<file path="config.mk">
export PLATFORM = ihp-sg13g2
export DESIGN_NAME = alu_seq
export DESIGN_NICKNAME = d
export VERILOG_FILES = /design/src/rtl/alu_pkg.sv /design/src/rtl/alu_mul_iter.sv /design/src/rtl/alu_seq.sv
export SDC_FILE = /design/constraint.sdc
export NUM_CORES = 1
export LEC_CHECK = 0
export CORE_UTILIZATION = 55
export CTS_BUF_LIST = sg13g2_buf_16
export CTS_CLUSTER_SIZE = 7
export DETAILED_ROUTE_END_ITERATION = 12
export DONT_BUFFER_PORTS = 1
export GPL_TIMING_DRIVEN = 1
export PLACE_DENSITY = 0.72
export SYNTH_ARGS = -nofsm -noshare
export SYNTH_HDL_FRONTEND = slang
export SYNTH_SLANG_ARGS = --single-unit
</file>
<file path="constraint.sdc">
create_clock -name clk -period 3.85 [get_ports clk]
set_clock_uncertainty 0.1 [all_clocks]
set_input_delay 0.77 -clock clk [delete_from_list [all_inputs] [get_ports clk]]
set_output_delay 0.77 -clock clk [all_outputs]
set_load 0.1 [all_outputs]
</file>
<file path="src/rtl/alu_pkg.sv">
// Shared opcode, flag-index and FSM-state definitions for the sequential ALU.
package alu_pkg;

  typedef enum logic [3:0] {
    OP_NOP  = 4'd0,
    OP_MOV  = 4'd1,
    OP_CMP  = 4'd2,
    OP_TEST = 4'd3,
    OP_SHL  = 4'd4,
    OP_SHR  = 4'd5,
    OP_ADD  = 4'd6,
    OP_ADC  = 4'd7,
    OP_SUB  = 4'd8,
    OP_SBB  = 4'd9,
    OP_MUL  = 4'd10,
    OP_AND  = 4'd11,
    OP_OR   = 4'd12,
    OP_XOR  = 4'd13,
    OP_NOT  = 4'd14,
    OP_CLRF = 4'd15
  } alu_op_e;

  localparam int FLAG_Z = 7;
  localparam int FLAG_S = 6;
  localparam int FLAG_C = 5;
  localparam int FLAG_V = 4;

  typedef enum logic [1:0] {
    IDLE     = 2'd0,
    EXEC     = 2'd1,
    MUL_BUSY = 2'd2,
    DONE     = 2'd3
  } alu_state_e;

  // Assemble the architectural flags byte; the low nibble is always zero.
  function automatic logic [7:0] pack_flags(input logic z, input logic s,
                                            input logic c, input logic v);
    return {z, s, c, v, 4'b0000};
  endfunction

endpackage

</file>
<file path="src/rtl/alu_mul_iter.sv">
// Radix-2 shift-add multiplier: one multiplier bit per cycle, WORD_SIZE cycles.
// done pulses for one cycle when product holds the final value.
module alu_mul_iter
  import alu_pkg::*;
#(
  parameter int WORD_SIZE = 8,
  parameter int MUL_CNT_W = $clog2(WORD_SIZE + 1)
) (
  input  logic                   clk,
  input  logic                   rst,
  input  logic                   start,
  input  logic [WORD_SIZE-1:0]   a,
  input  logic [WORD_SIZE-1:0]   b,
  output logic                   busy,
  output logic                   done,
  output logic [2*WORD_SIZE-1:0] product
);

  localparam logic [MUL_CNT_W-1:0] CNT_INIT = WORD_SIZE[MUL_CNT_W-1:0];
  localparam logic [MUL_CNT_W-1:0] CNT_ONE  = {{(MUL_CNT_W-1){1'b0}}, 1'b1};

  logic [2*WORD_SIZE-1:0] acc_q, acc_d;
  logic [2*WORD_SIZE-1:0] mcand_q, mcand_d;
  logic [WORD_SIZE-1:0]   mplier_q, mplier_d;
  logic [MUL_CNT_W-1:0]   cnt_q, cnt_d;
  logic                   busy_q, busy_d;
  logic                   done_q, done_d;

  // Next-state for the iteration: load on start, otherwise add-and-shift while busy.
  always_comb begin
    acc_d    = acc_q;
    mcand_d  = mcand_q;
    mplier_d = mplier_q;
    cnt_d    = cnt_q;
    busy_d   = busy_q;
    done_d   = 1'b0;
    if (start) begin
      acc_d    = {(2*WORD_SIZE){1'b0}};
      mcand_d  = {{WORD_SIZE{1'b0}}, a};
      mplier_d = b;
      cnt_d    = CNT_INIT;
      busy_d   = 1'b1;
    end else if (busy_q) begin
      if (mplier_q[0]) begin
        acc_d = acc_q + mcand_q;
      end else begin
        acc_d = acc_q;
      end
      mcand_d  = mcand_q << 1;
      mplier_d = mplier_q >> 1;
      cnt_d    = cnt_q - CNT_ONE;
      if (cnt_q == CNT_ONE) begin
        busy_d = 1'b0;
        done_d = 1'b1;
      end else begin
        busy_d = 1'b1;
      end
    end else begin
      busy_d = 1'b0;
    end
  end

  // Iteration state registers; reset abandons any product in progress.
  always_ff @(posedge clk) begin
    if (rst) begin
      acc_q    <= {(2*WORD_SIZE){1'b0}};
      mcand_q  <= {(2*WORD_SIZE){1'b0}};
      mplier_q <= {WORD_SIZE{1'b0}};
      cnt_q    <= {MUL_CNT_W{1'b0}};
      busy_q   <= 1'b0;
      done_q   <= 1'b0;
    end else begin
      acc_q    <= acc_d;
      mcand_q  <= mcand_d;
      mplier_q <= mplier_d;
      cnt_q    <= cnt_d;
      busy_q   <= busy_d;
      done_q   <= done_d;
    end
  end

  assign busy    = busy_q;
  assign done    = done_q;
  assign product = acc_q;

endmodule

</file>
<file path="src/rtl/alu_seq.sv">
// Registered ALU with valid/ready request and response handshakes, an internal
// flags register, and a multi-cycle multiplier for MUL.
module alu_seq
  import alu_pkg::*;
#(
  parameter int WORD_SIZE = 8,
  parameter int MUL_CNT_W = $clog2(WORD_SIZE + 1)
) (
  input  logic                 clk,
  input  logic                 rst,
  input  logic                 in_valid,
  output logic                 in_ready,
  input  logic [3:0]           mode_select,
  input  logic [WORD_SIZE-1:0] input_A,
  input  logic [WORD_SIZE-1:0] input_B,
  output logic                 out_valid,
  input  logic                 out_ready,
  output logic [WORD_SIZE-1:0] output_C,
  output logic [WORD_SIZE-1:0] output_hi,
  output logic [7:0]           flags
);

  localparam logic [WORD_SIZE-1:0] W_VAL = WORD_SIZE[WORD_SIZE-1:0];
  localparam logic [WORD_SIZE-1:0] ZERO  = {WORD_SIZE{1'b0}};

  alu_state_e             state_q, state_d;
  alu_op_e                op_q, op_d;
  logic [WORD_SIZE-1:0]   a_q, a_d, b_q, b_d;
  logic                   cin_q, cin_d;
  logic                   out_valid_q, out_valid_d;
  logic [WORD_SIZE-1:0]   c_q, c_d, hi_q, hi_d;
  logic [7:0]             flags_q, flags_d;

  logic                   accept_s, is_mul_s, mul_start_s;
  logic                   mul_busy_s, mul_done_s;
  logic [2*WORD_SIZE-1:0] mul_prod_s;

  logic [WORD_SIZE:0]     add_s, sub_s;
  logic                   add_v_s, sub_v_s;
  logic [2*WORD_SIZE-1:0] shl_ext_s, shr_ext_s;
  logic                   shift_big_s, shift_zero_s;
  logic [WORD_SIZE-1:0]   res_s, fsrc_s;
  logic                   wr_res_s, upd_zs_s;
  logic                   z_s, s_s, c_s, v_s;

  alu_mul_iter #(
    .WORD_SIZE(WORD_SIZE),
    .MUL_CNT_W(MUL_CNT_W)
  ) u_mul (
    .clk    (clk),
    .rst    (rst),
    .start  (mul_start_s),
    .a      (input_A),
    .b      (input_B),
    .busy   (mul_busy_s),
    .done   (mul_done_s),
    .product(mul_prod_s)
  );

  assign in_ready    = !rst && !mul_busy_s &&
                       ((state_q == IDLE) || ((state_q == DONE) && out_ready));
  assign accept_s    = in_valid && in_ready;
  assign is_mul_s    = (alu_op_e'(mode_select) == OP_MUL);
  assign mul_start_s = accept_s && is_mul_s;

  // Single-cycle datapath evaluated in EXEC on the operands latched at accept.
  always_comb begin
    add_s = {1'b0, a_q} + {1'b0, b_q} + {{WORD_SIZE{1'b0}}, (op_q == OP_ADC) && cin_q};
    sub_s = {1'b0, a_q} - {1'b0, b_q} - {{WORD_SIZE{1'b0}}, (op_q == OP_SBB) && cin_q};
    add_v_s = (a_q[WORD_SIZE-1] == b_q[WORD_SIZE-1]) &&
              (add_s[WORD_SIZE-1] != a_q[WORD_SIZE-1]);
    sub_v_s = (a_q[WORD_SIZE-1] != b_q[WORD_SIZE-1]) &&
              (sub_s[WORD_SIZE-1] != a_q[WORD_SIZE-1]);
    // Carry is the bit just beyond the word after a double-width shift.
    shl_ext_s    = {{WORD_SIZE{1'b0}}, a_q} << b_q;
    shr_ext_s    = {a_q, {WORD_SIZE{1'b0}}} >> b_q;
    shift_big_s  = (b_q > W_VAL);
    shift_zero_s = (b_q == ZERO);

    res_s    = c_q;
    fsrc_s   = c_q;
    wr_res_s = 1'b0;
    upd_zs_s = 1'b0;
    z_s      = flags_q[FLAG_Z];
    s_s      = flags_q[FLAG_S];
    c_s      = flags_q[FLAG_C];
    v_s      = flags_q[FLAG_V];

    case (op_q)
      OP_NOP: begin
        wr_res_s = 1'b0;
      end
      OP_MOV: begin
        res_s    = b_q;
        wr_res_s = 1'b1;
      end
      OP_CMP: begin
        fsrc_s   = sub_s[WORD_SIZE-1:0];
        upd_zs_s = 1'b1;
        c_s      = sub_s[WORD_SIZE];
        v_s      = sub_v_s;
      end
      OP_TEST: begin
        fsrc_s   = a_q & b_q;
        upd_zs_s = 1'b1;
        c_s      = 1'b0;
        v_s      = 1'b0;
      end
      OP_SHL, OP_SHR: begin
        wr_res_s = 1'b1;
        upd_zs_s = 1'b1;
        if (shift_big_s) begin
          res_s = ZERO;
          c_s   = 1'b0;
        end else if (shift_zero_s) begin
          res_s = a_q;
        end else if (op_q == OP_SHL) begin
          res_s = shl_ext_s[WORD_SIZE-1:0];
          c_s   = shl_ext_s[WORD_SIZE];
        end else begin
          res_s = shr_ext_s[2*WORD_SIZE-1:WORD_SIZE];
          c_s   = shr_ext_s[WORD_SIZE-1];
        end
        fsrc_s = res_s;
      end
      OP_ADD, OP_ADC: begin
        res_s    = add_s[WORD_SIZE-1:0];
        fsrc_s   = res_s;
        wr_res_s = 1'b1;
        upd_zs_s = 1'b1;
        c_s      = add_s[WORD_SIZE];
        v_s      = add_v_s;
      end
      OP_SUB, OP_SBB: begin
        res_s    = sub_s[WORD_SIZE-1:0];
        fsrc_s   = res_s;
        wr_res_s = 1'b1;
        upd_zs_s = 1'b1;
        c_s      = sub_s[WORD_SIZE];
        v_s      = sub_v_s;
      end
      OP_AND, OP_OR, OP_XOR: begin
        if (op_q == OP_AND) begin
          res_s = a_q & b_q;
        end else if (op_q == OP_OR) begin
          res_s = a_q | b_q;
        end else begin
          res_s = a_q ^ b_q;
        end
        fsrc_s   = res_s;
        wr_res_s = 1'b1;
        upd_zs_s = 1'b1;
        c_s      = 1'b0;
        v_s      = 1'b0;
      end
      OP_NOT: begin
        res_s    = ~a_q;
        fsrc_s   = res_s;
        wr_res_s = 1'b1;
        upd_zs_s = 1'b1;
      end
      OP_CLRF: begin
        z_s = 1'b0;
        s_s = 1'b0;
        c_s = 1'b0;
        v_s = 1'b0;
      end
      default: begin
        wr_res_s = 1'b0;
      end
    endcase

    if (upd_zs_s) begin
      z_s = (fsrc_s == ZERO);
      s_s = fsrc_s[WORD_SIZE-1];
    end else begin
      z_s = z_s;
    end
  end

  // FSM sequencing, operand capture and result/flags update on out_valid rise.
  always_comb begin
    state_d     = state_q;
    op_d        = op_q;
    a_d         = a_q;
    b_d         = b_q;
    cin_d       = cin_q;
    out_valid_d = out_valid_q;
    c_d         = c_q;
    hi_d        = hi_q;
    flags_d     = flags_q;

    case (state_q)
      IDLE: begin
        if (accept_s) begin
          state_d = is_mul_s ? MUL_BUSY : EXEC;
        end else begin
          state_d = IDLE;
        end
      end
      EXEC: begin
        state_d     = DONE;
        out_valid_d = 1'b1;
        flags_d     = pack_flags(z_s, s_s, c_s, v_s);
        if (wr_res_s) begin
          c_d  = res_s;
          hi_d = ZERO;
        end else begin
          c_d  = c_q;
        end
      end
      MUL_BUSY: begin
        if (mul_done_s) begin
          state_d     = DONE;
          out_valid_d = 1'b1;
          c_d         = mul_prod_s[WORD_SIZE-1:0];
          hi_d        = mul_prod_s[2*WORD_SIZE-1:WORD_SIZE];
          flags_d     = pack_flags(mul_prod_s == {(2*WORD_SIZE){1'b0}},
                                   mul_prod_s[WORD_SIZE-1],
                                   mul_prod_s[2*WORD_SIZE-1:WORD_SIZE] != ZERO,
                                   mul_prod_s[2*WORD_SIZE-1:WORD_SIZE] != ZERO);
        end else begin
          state_d = MUL_BUSY;
        end
      end
      DONE: begin
        if (out_ready) begin
          out_valid_d = 1'b0;
          if (accept_s) begin
            state_d = is_mul_s ? MUL_BUSY : EXEC;
          end else begin
            state_d = IDLE;
          end
        end else begin
          state_d = DONE;
        end
      end
      default: begin
        state_d     = IDLE;
        out_valid_d = 1'b0;
      end
    endcase

    if (accept_s) begin
      op_d  = alu_op_e'(mode_select);
      a_d   = input_A;
      b_d   = input_B;
      cin_d = flags_q[FLAG_C];
    end else begin
      op_d  = op_q;
    end
  end

  // State and output registers with synchronous reset.
  always_ff @(posedge clk) begin
    if (rst) begin
      state_q     <= IDLE;
      op_q        <= OP_NOP;
      a_q         <= ZERO;
      b_q         <= ZERO;
      cin_q       <= 1'b0;
      out_valid_q <= 1'b0;
      c_q         <= ZERO;
      hi_q        <= ZERO;
      flags_q     <= 8'h00;
    end else begin
      state_q     <= state_d;
      op_q        <= op_d;
      a_q         <= a_d;
      b_q         <= b_d;
      cin_q       <= cin_d;
      out_valid_q <= out_valid_d;
      c_q         <= c_d;
      hi_q        <= hi_d;
      flags_q     <= flags_d;
    end
  end

  assign out_valid = out_valid_q;
  assign output_C  = c_q;
  assign output_hi = hi_q;
  assign flags     = flags_q;

endmodule

</file>
==> impl_metrics.sql, run 1 <==
INSERT INTO impl_metrics (metric_group, metric, value, unit) VALUES
('run_status', 'outcome', 'finished, violations left', ''),
('run_status', 'failed_checks', 'max-fanout violations', ''),
('layout', 'finalCoreUtilization', '60.4', '%'),
('yosys', 'synthesis.area_per_instance', '13.0', 'um2'),
('global_route', 'grt_antenna_before_repair', '0', ''),
('layout', 'final_common_cell', 'sg13g2_nand2_1', ''),
('yosys', 'yosysSeqAreaShare', '32.6', '%'),
('timing', 'pins_over_their_fanout_limit', '1', ''),
('layout', 'leading_cell_types_in_the_layout_fill_and_taps_excluded', 'sg13g2_nand2_1, sg13g2_a21oi_1, sg13g2_nor2_1, sg13g2_dfrbpq_1, sg13g2_tiehi', ''),
('yosys', 'ys_dominant_reg_cell', 'sg13g2_dfrbpq_1', ''),
('clock_network', 'post_cts_hold_buffer_count', '0', ''),
('yosys', 'yosysTopAreaCell', 'sg13g2_dfrbpq_1', ''),
('yosys', 'yosys_warnings', '1', ''),
('timing', 'final_period_minus_worst_setup_slack', '2.49', 'ns'),
('worst_setup_path', 'cp.arrival', '2.50', 'ns'),
('floorplan', 'dieHeight', '192', 'um'),
('timing', 'worst_slew_pin_slew', '0.519', 'ns'),
('floorplan', 'core_area', '24300', 'um2'),
('route', 'vias', '7313', ''),
('timing', 'tns', '0', 'ns'),
('timing', 'finalMaxSlewViolations', '0', ''),
('worst_setup_path', 'critPathLaunchType', 'flip-flop', ''),
('floorplan', 'dieArea', '36800', 'um2'),
('layout', 'fillers', '1386', ''),
('global_route', 'grt_overflow', '0', ''),
('worst_setup_path', 'crit_path_top_delay_cell', 'sg13g2_a221oi_1', ''),
('route', 'routed_wirelength', '29.2', 'mm'),
('placed_design', 'buffer_ports.inserted', '0', ''),
('clock_network', 'clk_path_buf_depth', '2', ''),
('floorplan', 'pin_count', '50', ''),
('layout', 'layout.area.seq', '4410', 'um2'),
('floorplan', 'fp.dieW', '192', 'um'),
('timing', 'grt_setup_unrepaired', 'no', ''),
('worst_setup_path', 'crit_path_cell_trace', 'buf_1, buf_1, nand2b_2, o21ai_1, a221oi_1, a221oi_1, or4_1, a21o_2, xnor2_1, a221oi_1, nor4_2', ''),
('yosys', 'synth_top_cell_area_share', '32.6', '%'),
('yosys', 'syn_inst', '1043', ''),
('job', 'timing.max_cap.violations', '0', ''),
('global_route', 'grt_first_pass_wirelength', '46.3', 'mm'),
('placed_design', 'dpl.hpwl', '23.2', 'mm'),
('floorplan', 'tap_cell_instance_count', '0', ''),
('floorplan', 'placementRows', '41', ''),
('clock_network', 'tritoncts', 'built', ''),
('route', 'post_drt_via_cell_ratio', '6.48', ''),
('global_route', 'grt_max_degree', '72', ''),
('placed_design', 'routability_congestion', '0.519', ''),
('timing', 'finalCritPeriodShare', '64.8', '%'),
('power_and_ir_drop', 'leakage', '648', 'nW'),
('power_and_ir_drop', 'power', '2.74', 'mW'),
('timing', 'timing.final.hold_violations', '0', ''),
('route', 'drtAntennaViolNets', '0', ''),
('global_route', 'number_of_global_route_vias_before_repair', '7266', ''),
('yosys', 'ys_top_cells_by_area', 'sg13g2_dfrbpq_1, sg13g2_a21oi_1, sg13g2_nand2_1', ''),
('route', 'drt_first_pass_iters', '5', ''),
('power_and_ir_drop', 'peakVddDrop', '10.1', 'mV'),
('clock_network', 'clock_sink_count', '90', ''),
('clock_network', 'worst_skew_pair.late_latency', '0.23', 'ns'),
('global_route', 'grtUsageTotal', '10.8', '%'),
('clock_network', 'clk_root_buffer_cell', 'sg13g2_buf_16', ''),
('layout', 'combined_area_of_the_multi_input_logic_cells', '7950', 'um2'),
('layout', 'area.growth.synth_to_final', '8.12', '%'),
('timing', 'timing.fmax', '401', 'MHz'),
('layout', 'antenna_cells', '0', ''),
('route', 'drc_violations', '0', ''),
('route', 'detail_route.wl_per_cell', '25.9', 'um'),
('worst_setup_path', 'required', '3.86', 'ns'),
('clock_network', 'worst_setup_hold_path_clk_slew', '0.03', 'ns'),
('layout', 'post_route_cells_drive_above_1_share', '1.95', '%'),
('worst_setup_path', 'cpMostUsedCell', 'sg13g2_a221oi_1', ''),
('worst_setup_path', 'critical_path.max_fanout', '8', ''),
('clock_network', 'cts_buffers', '17', ''),
('worst_setup_path', 'worst_setup_end_kind', 'flip-flop', '');
==> report_power, final <==
group / switching [mW] / internal (mW)
registers: 0.0653 / 1.31
logic: 0.276 / 0.153
clock network: 0.295 / 0.641
==> kinds of logic after synthesis <==
logic type / Yosys count / synth area share [%]
other: 2 / 0.107
buffers and inverters: 149 / 8.62
multiplexers: 33 / 4.86
AO/OA/AOI/OAI: 258 / 19.1
AND/OR/NAND/NOR: 467 / 30.0
XOR/XNOR: 44 / 4.72
flip-flops: 90 / 32.6
==> final timing paths <==
path,from,to,slack (ns),cells past startpoint
setup / recovery,op_q[0],flags[6],1.36,11
hold / removal,b_q[1],b_q[1],0.19,2
setup reg to reg,op_q[0],flags[6],1.36,11
hold reg to reg,b_q[1],b_q[1],0.19,2
==> critical path, delay by kind of cell, from the launching register on <==
kind | cells | cell delay (ns)
AO/OA/AOI/OAI | 5 | 1.11
XOR/XNOR | 1 | 0.14
buffers and inverters | 2 | 0.35
flip-flops | 1 | 0.20
AND/OR/NAND/NOR | 3 | 0.51
==> synth_stat cells (15+ instances only) <==
cell type and instances:
sg13g2_a21o_1 18, sg13g2_a21oi_1 124, sg13g2_a221oi_1 23, sg13g2_a22oi_1 30, sg13g2_and2_1 27, sg13g2_buf_1 82, sg13g2_buf_2 21, sg13g2_dfrbpq_1 90
sg13g2_inv_1 38, sg13g2_mux2_1 30, sg13g2_nand2_1 134, sg13g2_nand2b_1 16, sg13g2_nand3_1 39, sg13g2_nand4_1 16, sg13g2_nor2_1 115, sg13g2_nor3_1 28
sg13g2_o21ai_1 62, sg13g2_or2_1 15, sg13g2_or3_1 15, sg13g2_xnor2_1 28, sg13g2_xor2_1 16
==> metal layers <==
metal,wire length (um),GRT usage (%),vias to the layer above
Metal3,13700,18.0,221
Metal2,14100,25.6,3349
Metal4,1280,0.0970,4
Metal5,32,0,-
Metal1,-,-,3739
==> per-stage QoR <==
| stage | hold slack, ns | worst slack, ns | area, um2 | std cells |
|---|---|---|---|---|
| global route | 0.220 | 1.23 | 14600 | 1128 |
| detailed placement | 0.192 | 1.17 | 13800 | 1105 |
| global placement | 0.190 | 1.24 | 13800 | 1105 |
| floorplan | 0.177 | 1.49 | 14200 | 1135 |
| CTS | 0.199 | 1.39 | 14600 | 1128 |
| finish | 0.194 | 1.36 | 14600 | 1128 |
==> state kept, by name, indices dropped and copies added, names as in the netlist, 2 cells and up <==
signal and cells:
output_hi 8, flags 4, op_q 4, a_q 8
u_mul.mcand_q 16, u_mul.cnt_q 4, b_q 8, u_mul.mplier_q 8
u_mul.product 16, output_C 8, state_q 2
==> area by class of cell <==
class / count / share of cell area (%)
clock buffers: 17 / 5.27
clock inverters: 6 / 0.223
inverters: 38 / 1.41
multi-input cells: 802 / 54.3
flip-flops and latches: 90 / 30.1
tie cells: 94 / 4.66
repair buffers: 81 / 4.02
(Power assumes the default switching activity.)
==> run 2: changes to the inputs <==
Settings changed: ABC_AREA set to 1, PLACE_DENSITY 0.72 to 0.75.
Clock period 3.85 ns to 2.09 ns, I/O delays scaled along.
==> run 2 against run 1 <==
The run still ends with max-fanout violations unresolved. Global-route usage up 0.12 points. Highest routed layer unchanged. Synthesized cell count down 8.3%. Critical path depth up 11.
==> impl_metrics.sql, run 2 <==
INSERT INTO impl_metrics (metric_group, metric, value, unit) VALUES
('yosys', 'synth_compound_gate_area_share', '20.1', '%'),
('power_and_ir_drop', 'power.combinational.fraction', '18.4', '%'),
('clock_network', 'worst_skew_pair.late_latency', '0.22', 'ns'),
('floorplan', 'fp.dieW', '182', 'um'),
('worst_setup_path', 'r2r.worst_path.cells', '22', ''),
('floorplan', 'core_area', '21000', 'um2'),
('timing', 'grt_setup_unrepaired', 'yes', ''),
('timing', 'pins_over_their_fanout_limit', '1', ''),
('layout', 'area.growth.synth_to_final', '15.4', '%'),
('yosys', 'ys_dominant_reg_cell', 'sg13g2_dfrbpq_1', ''),
('floorplan', 'pin_count', '50', ''),
('yosys', 'yosysSeqAreaShare', '37.2', '%'),
('timing', 'worst_slew_pin_slew', '0.493', 'ns'),
('route', 'post_drt_via_cell_ratio', '6.01', ''),
('route', 'routed_wirelength', '26.4', 'mm'),
('route', 'detail_route.wl_per_cell', '23.5', 'um'),
('layout', 'fillers', '1179', ''),
('power_and_ir_drop', 'p_seq_share', '49.5', '%'),
('power_and_ir_drop', 'p_per_area', '388', 'nW/um2'),
('global_route', 'number_of_global_route_vias_before_repair', '6554', ''),
('worst_setup_path', 'r2r-end', 'u_mul.product[7]', ''),
('layout', 'numnets_final', '1147', ''),
('run_status', 'failed_checks', 'max-fanout violations', ''),
('worst_setup_path', 'critPathLaunchType', 'flip-flop', ''),
('job', 'timing.max_cap.violations', '0', ''),
('layout', 'finalCoreUtilization', '65.1', '%'),
('floorplan', 'placementRows', '38', ''),
('yosys', 'synthDistinctLibCells', '39', ''),
('clock_network', 'clk_path_buf_depth', '2', ''),
('timing', 'timing.final.hold_violations', '0', ''),
('min_path', 'worst_hold_path_type', 'input port to flip-flop', ''),
('timing', 'finalWorstSetupSlack', '0.0637', 'ns'),
('clock_network', 'tritoncts', 'built', ''),
('run_status', 'outcome', 'finished, violations left', ''),
('yosys', 'synth_comb_area_leader', 'simple AND/OR/NAND/NOR gates', ''),
('worst_setup_path', 'critical_path.reg2reg.startpoint', 'u_mul.mcand_q[1]', ''),
('global_route', 'grt_max_degree', '43', ''),
('yosys', 'synth.area.mux_share', '0', '%'),
('power_and_ir_drop', 'internal-power', '3.96', 'mW'),
('worst_setup_path', 'r2r_slack', '0.06', 'ns'),
('layout', 'final_common_cell', 'sg13g2_nand2_1', ''),
('timing', 'timing.final.setup_violations', '0', ''),
('worst_setup_path', 'worst_setup_path_startpoint', 'u_mul.mcand_q[1]', ''),
('layout', 'final_cells', '1127', ''),
('global_route', 'grt_antenna_before_repair', '0', ''),
('route', 'drc_violation_total_after_the_first_tritonroute_iteration', '535', ''),
('timing', 'slew-limit-headroom', '80.3', '%'),
('yosys', 'syn_inst', '956', ''),
('clock_network', 'worst_setup_hold_path_clk_slew', '0.03', 'ns'),
('floorplan', 'dieHeight', '182', 'um'),
('power_and_ir_drop', 'peakVddDrop', '10.7', 'mV'),
('yosys', 'yosys.cell_count.top_type', 'sg13g2_nand2_1', ''),
('worst_setup_path', 'cp_capture_point', 'u_mul.product[7]', ''),
('placed_design', 'dp_slack', '0.0475', 'ns'),
('placed_design', 'dpl.hpwl', '21.3', 'mm'),
('clock_network', 'htreeDepth', '4', ''),
('power_and_ir_drop', 'sw_frac_of_total', '25.5', '%'),
('yosys', 'synth_commonest_cells', 'sg13g2_nand2_1, sg13g2_a21oi_1, sg13g2_inv_1, sg13g2_dfrbpq_1, sg13g2_nor2_1', ''),
('yosys', 'ys_top_cells_by_area', 'sg13g2_dfrbpq_1, sg13g2_nand2_1, sg13g2_a21oi_1', ''),
('timing', 'finalMaxSlewViolations', '0', ''),
('worst_setup_path', 'cp.arrival', '2.02', 'ns'),
('timing', 'finalCritPeriodShare', '97.0', '%'),
('layout', 'antenna_cells', '0', ''),
('layout', 'post_route_cells_drive_above_1_share', '7.63', '%'),
('power_and_ir_drop', 'pwr-share-clk', '32.1', '%'),
('power_and_ir_drop', 'netSwitchingPower', '1.35', 'mW'),
('route', 'vias', '6776', ''),
('timing', 'timing.fmax', '493', 'MHz'),
('clock_network', 'clk_root_buffer_cell', 'sg13g2_buf_16', ''),
('yosys', 'yosys_warnings', '1', ''),
('worst_setup_path', 'required', '2.08', 'ns'),
('floorplan', 'tap_cell_instance_count', '0', ''),
('yosys', 'synth_top_cell_area_share', '37.2', '%'),
('yosys', 'post_synth_and_or_nand_nor_area_fraction', '29.9', '%'),
('global_route', 'grtUsageTotal', '10.9', '%'),
('yosys', 'synthesis.area_per_instance', '12.4', 'um2'),
('floorplan', 'initial_utilization', '56.4', '%'),
('placed_design', 'buffer_ports.inserted', '0', ''),
('global_route', 'grt_overflow', '0', ''),
('worst_setup_path', 'timing.setup.critical_path_class', 'flip-flop to flip-flop', ''),
('clock_network', 'cts_buffers', '17', ''),
('clock_network', 'clock_sink_count', '90', ''),
('yosys', 'post_synth_xor_area_fraction', '2.81', '%'),
('worst_setup_path', 'worst_setup_end_kind', 'flip-flop', ''),
('route', 'drt_first_pass_iters', '4', ''),
('placed_design', 'dp_cells', '1076', ''),
('floorplan', 'dieArea', '33100', 'um2'),
('worst_setup_path', 'critical_path.max_fanout', '4', ''),
('global_route', 'grt_first_pass_wirelength', '41.5', 'mm'),
('yosys', 'yosysTopAreaCell', 'sg13g2_dfrbpq_1', ''),
('power_and_ir_drop', 'leakage', '512', 'nW'),
('yosys', 'synthesis.area', '11900', 'um2'),
('timing', 'final_period_minus_worst_setup_slack', '2.03', 'ns'),
('yosys', 'postSynthRegisterBits', '90', ''),
('placed_design', 'routability_congestion', '0.518', ''),
('layout', 'leading_cell_types_in_the_layout_fill_and_taps_excluded', 'sg13g2_nand2_1, sg13g2_a21oi_1, sg13g2_inv_1, sg13g2_buf_1, sg13g2_tiehi', ''),
('route', 'drc_violations', '0', ''),
('route', 'drtAntennaViolNets', '0', '');
run 2: cells by family (layout without fill, tap and decap cells):
group,Yosys count,in the layout
flops,90,90
other cells,2,94
buf+inv,158,237
compound gates,251,251
simple gates,432,432
xor+xnor,23,23
run 2: how the worst min path moves through the flow:
stage | end | slack, ns | depth (start not counted) | from
finish | u_mul.busy | 0.16 | 1 | rst
global route | out_valid | 0.14 | 1 | rst
CTS | u_mul.busy | 0.15 | 1 | rst
detailed placement | u_mul.mplier_q[5] | 0.20 | 2 | u_mul.mplier_q[5]
global placement | u_mul.mplier_q[2] | 0.19 | 2 | u_mul.mplier_q[3]
floorplan | cin_q | 0.17 | 2 | cin_q
run 2: layout make-up:
cell class	count	area (um2)	share of cell area (%)
Multi-Input combinational cell	706	6330	46.3
Sequential cell	90	4420	32.3
Timing Repair Buffer	105	789	5.77
Clock buffer	17	771	5.64
Tie cell	94	682	4.99
Inverter	109	653	4.77
Clock inverter	6	32.7	0.239
run 2: layer usage:
metal / GRT usage (%) / wire (um) / vias to the layer above
Metal1: - / - / 3492
Metal4: 0.149 / 1280 / 2
Metal2: 26.9 / 13300 / 3066
Metal5: 0 / 12 / -
Metal3: 17.5 / 11900 / 216
run 2: timing repair:
action,4_1_cts,5_1_grt
gates resized for setup,0,25
hold buffers,0,0
setup endpoints to repair,0,37
hold endpoints to repair,0,0
setup buffers,0,28
run 2: critical path: stages, from the launching register on:
cell and delay [ns]:
sg13g2_dfrbpq_2 0.21, sg13g2_nor2_2 0.06, sg13g2_o21ai_1 0.15, sg13g2_nand2_1 0.10, sg13g2_nand2_2 0.06, sg13g2_nand2_2 0.05
sg13g2_nand3_1 0.06, sg13g2_nand3_1 0.12, sg13g2_nand2_2 0.06, sg13g2_nand3_1 0.11, sg13g2_buf_1 0.10, sg13g2_buf_1 0.07
sg13g2_buf_1 0.07, sg13g2_buf_1 0.06, sg13g2_buf_1 0.06, sg13g2_buf_1 0.06, sg13g2_buf_1 0.06, sg13g2_buf_1 0.06
sg13g2_buf_1 0.06, sg13g2_buf_1 0.06, sg13g2_buf_1 0.06, sg13g2_nand2b_1 0.04, sg13g2_a21oi_1 0.06
run 2: stage by stage:
step | total power [mW] | area [um2] | hold slack [ns] | TNS, ns
after CTS | 5.28 | 13400 | 0.147 | 0
after global placement | 3.56 | 12600 | 0.188 | 0
after floorplan | 3.36 | 12500 | 0.166 | 0
after global routing | 5.52 | 13700 | 0.138 | -0.191
final | 5.31 | 13700 | 0.158 | 0
after detailed placement | 3.56 | 12600 | 0.197 | 0
run 2: power groups by stage:
stage               Sequential, mW  Clock [mW]  Combinational, mW
floorplan                     2.60           0              0.759
global placement              2.64           0              0.914
detailed placement            2.64           0              0.920
CTS                           2.63        1.73              0.925
global route                  2.64        1.79               1.09
finish                        2.63        1.71              0.977
==> run 3: changes to the inputs <==
Settings changed: CELL_PAD_IN_SITES_DETAIL_PLACEMENT set to 1, CELL_PAD_IN_SITES_GLOBAL_PLACEMENT set to 1, CORE_UTILIZATION 55 to 40, PLACE_DENSITY 0.75 to not set, PLACE_DENSITY_LB_ADDON set to 0.1.
==> run 3 against run 2 <==
The run still ends with max-fanout violations unresolved. Utilization down 18 points. Register-to-register slack better by 0.04 ns. Combinational power up 5%. Total power up 1.6%. Sequential power about the same. Sequential cell count unchanged. Critical path type unchanged. Maximum frequency up 2.0%. Non-clock buffer count unchanged. Clock power about the same. Routed wire length up 17%. Largest cell class unchanged. Die area up 30%.
==> impl_metrics.sql, run 3 (synthesis results as in run 2) <==
INSERT INTO impl_metrics (metric_group, metric, value, unit) VALUES
('global_route', 'grt_overflow', '0', ''),
('timing', 'finalMaxSlewViolations', '0', ''),
('power_and_ir_drop', 'p_per_area', '395', 'nW/um2'),
('timing', 'tns', '0', 'ns'),
('worst_setup_path', 'cp.arrival', '1.99', 'ns'),
('power_and_ir_drop', 'peakVddDrop', '30.3', 'mV'),
('placed_design', 'routability_congestion', '0.508', ''),
('timing', 'timing.final.hold_violations', '0', ''),
('floorplan', 'dieHeight', '207', 'um'),
('floorplan', 'dieArea', '42900', 'um2'),
('run_status', 'failed_checks', 'max-fanout violations', ''),
('power_and_ir_drop', 'leakage', '920', 'nW'),
('layout', 'antenna_cells', '0', ''),
('layout', 'post_route_cells_drive_above_1_share', '7.01', '%'),
('layout', 'final_cells', '1127', ''),
('clock_network', 'tritoncts', 'built', ''),
('global_route', 'grt_antenna_before_repair', '0', ''),
('power_and_ir_drop', 'power', '5.40', 'mW'),
('layout', 'leading_cell_types_in_the_layout_fill_and_taps_excluded', 'sg13g2_nand2_1, sg13g2_a21oi_1, sg13g2_inv_1, sg13g2_buf_1, sg13g2_tiehi', ''),
('worst_setup_path', 'required', '2.09', 'ns'),
('global_route', 'number_of_global_route_vias_before_repair', '6908', ''),
('layout', 'numnets_final', '1147', ''),
('timing', 'final_period_minus_worst_setup_slack', '1.99', 'ns'),
('global_route', 'grtUsageTotal', '9.71', '%'),
('floorplan', 'tap_cell_instance_count', '0', ''),
('clock_network', 'worst_setup_hold_path_clk_slew', '0.02', 'ns'),
('worst_setup_path', 'critPathLaunchType', 'flip-flop', ''),
('timing', 'timing.final.setup_violations', '0', ''),
('placed_design', 'buffer_ports.inserted', '0', ''),
('placed_design', 'dp_cells', '1095', ''),
('layout', 'area.growth.synth_to_final', '15.3', '%'),
('worst_setup_path', 'timing.setup.critical_path_class', 'flip-flop to flip-flop', ''),
('clock_network', 'clk_path_buf_depth', '2', ''),
('timing', 'timing.fmax', '503', 'MHz'),
('run_status', 'outcome', 'finished, violations left', ''),
('worst_setup_path', 'critical_path.max_fanout', '6', ''),
('route', 'top_layer_used', 'Metal4', ''),
('route', 'routed_wirelength', '30.9', 'mm'),
('global_route', 'grt_first_pass_wirelength', '46.9', 'mm'),
('floorplan', 'core_area', '29200', 'um2'),
('worst_setup_path', 'worst_setup_end_kind', 'flip-flop', ''),
('route', 'drc_violations', '0', ''),
('floorplan', 'placementRows', '45', ''),
('clock_network', 'worst_skew_pair.late_latency', '0.22', 'ns'),
('min_path', 'worst_hold_path_type', 'input port to flip-flop', ''),
('placed_design', 'dpl.hpwl', '25.5', 'mm'),
('route', 'drtAntennaViolNets', '0', ''),
('floorplan', 'initial_utilization', '40.6', '%'),
('timing', 'finalWorstSetupSlack', '0.103', 'ns'),
('layout', 'final_common_cell', 'sg13g2_nand2_1', ''),
('timing', 'pins_over_their_fanout_limit', '1', ''),
('clock_network', 'cts_buffers', '17', ''),
('clock_network', 'htreeDepth', '4', ''),
('clock_network', 'post_cts_hold_buffer_count', '0', ''),
('floorplan', 'fp.dieW', '207', 'um'),
('floorplan', 'pin_count', '50', ''),
('route', 'vias', '6750', ''),
('timing', 'finalHoldWorstSlack', '0.159', 'ns'),
('route', 'wl_metal3', '13.7', 'mm'),
('route', 'route.metal4.wl', '724', 'um'),
('global_route', 'grt_max_degree', '43', ''),
('clock_network', 'clk_root_buffer_cell', 'sg13g2_buf_16', ''),
('job', 'timing.max_cap.violations', '0', ''),
('route', 'drt_first_pass_iters', '5', ''),
('route', 'detail_route.wl_per_cell', '27.4', 'um'),
('clock_network', 'clock_sink_count', '90', ''),
('route', 'drc_violation_total_after_the_first_tritonroute_iteration', '373', ''),
('timing', 'finalCritPeriodShare', '95.1', '%'),
('timing', 'slew-limit-headroom', '79.5', '%'),
('route', 'drt-metal2-wl', '16.4', 'mm'),
('timing', 'worst_slew_pin_slew', '0.513', 'ns'),
('placed_design', 'dp_slack', '-0.00958', 'ns'),
('route', 'post_drt_via_cell_ratio', '5.99', '');
[run 3: final timing paths]
check                                       start                end  slack [ns]  depth (start not counted)
worst min-delay path                          rst         u_mul.busy        0.16                          1
worst max register to register            op_q[3]           flags[7]        0.10                         21
worst min register to register  u_mul.mplier_q[3]  u_mul.mplier_q[2]        0.19                          2
worst max-delay path                      op_q[3]           flags[7]        0.10                         21
[run 3: through the flow]
stage	util [%]	cell area, um2
CTS	46.5	13600
global placement	43.6	12800
detailed placement	43.6	12800
floorplan	-	12500
global route	46.8	13700
finish	46.8	13700
[run 3: repair_timing]
| action | CTS | global route |
|---|---|---|
| resized for setup | 0 | 16 |
| setup buffers | 3 | 6 |
| setup endpoints to repair | 2 | 8 |
| pin swaps | 2 | 4 |
[run 3: critical path, cell delays in order, from the launching register on]
cell and delay [ns]:
sg13g2_dfrbpq_2 0.20, sg13g2_buf_8 0.09, sg13g2_inv_16 0.03, sg13g2_nand3_1 0.14, sg13g2_inv_4 0.05, sg13g2_nand3_1 0.13, sg13g2_nand2_2 0.06, sg13g2_nand2b_2 0.06
sg13g2_nand2_2 0.06, sg13g2_nand2_2 0.05, sg13g2_nand2_2 0.05, sg13g2_a21oi_2 0.08, sg13g2_nand2_2 0.05, sg13g2_nand3_1 0.12, sg13g2_nand2_2 0.06, sg13g2_and2_2 0.11
sg13g2_nor2_2 0.05, sg13g2_xnor2_1 0.10, sg13g2_nand2_2 0.05, sg13g2_nor2b_2 0.12, sg13g2_nand2_2 0.06, sg13g2_a21oi_2 0.05
[run 3: layer usage]
| metal | GRT usage, % | vias up |
|---|---|---|
| Metal1 | - | 3481 |
| Metal2 | 24.1 | 3148 |
| Metal3 | 15.5 | 121 |
| Metal4 | 0.145 | 0 |
| Metal5 | 0 | - |
[run 3: cell type report]
cell class                      count  area, um2
Sequential cell                    90       4420
Clock inverter                      6       32.7
Multi-Input combinational cell    706       6310
Inverter                          109        657
Timing Repair Buffer              105        800
Tie cell                           94        682
Fill cell                        2189      15600
Clock buffer                       17        771
[run 3: power by group]
group | total (mW) | internal (mW) | switching [mW]
logic | 1.03 | 0.327 | 0.699
clock network | 1.74 | 1.18 | 0.556
registers | 2.63 | 2.46 | 0.174
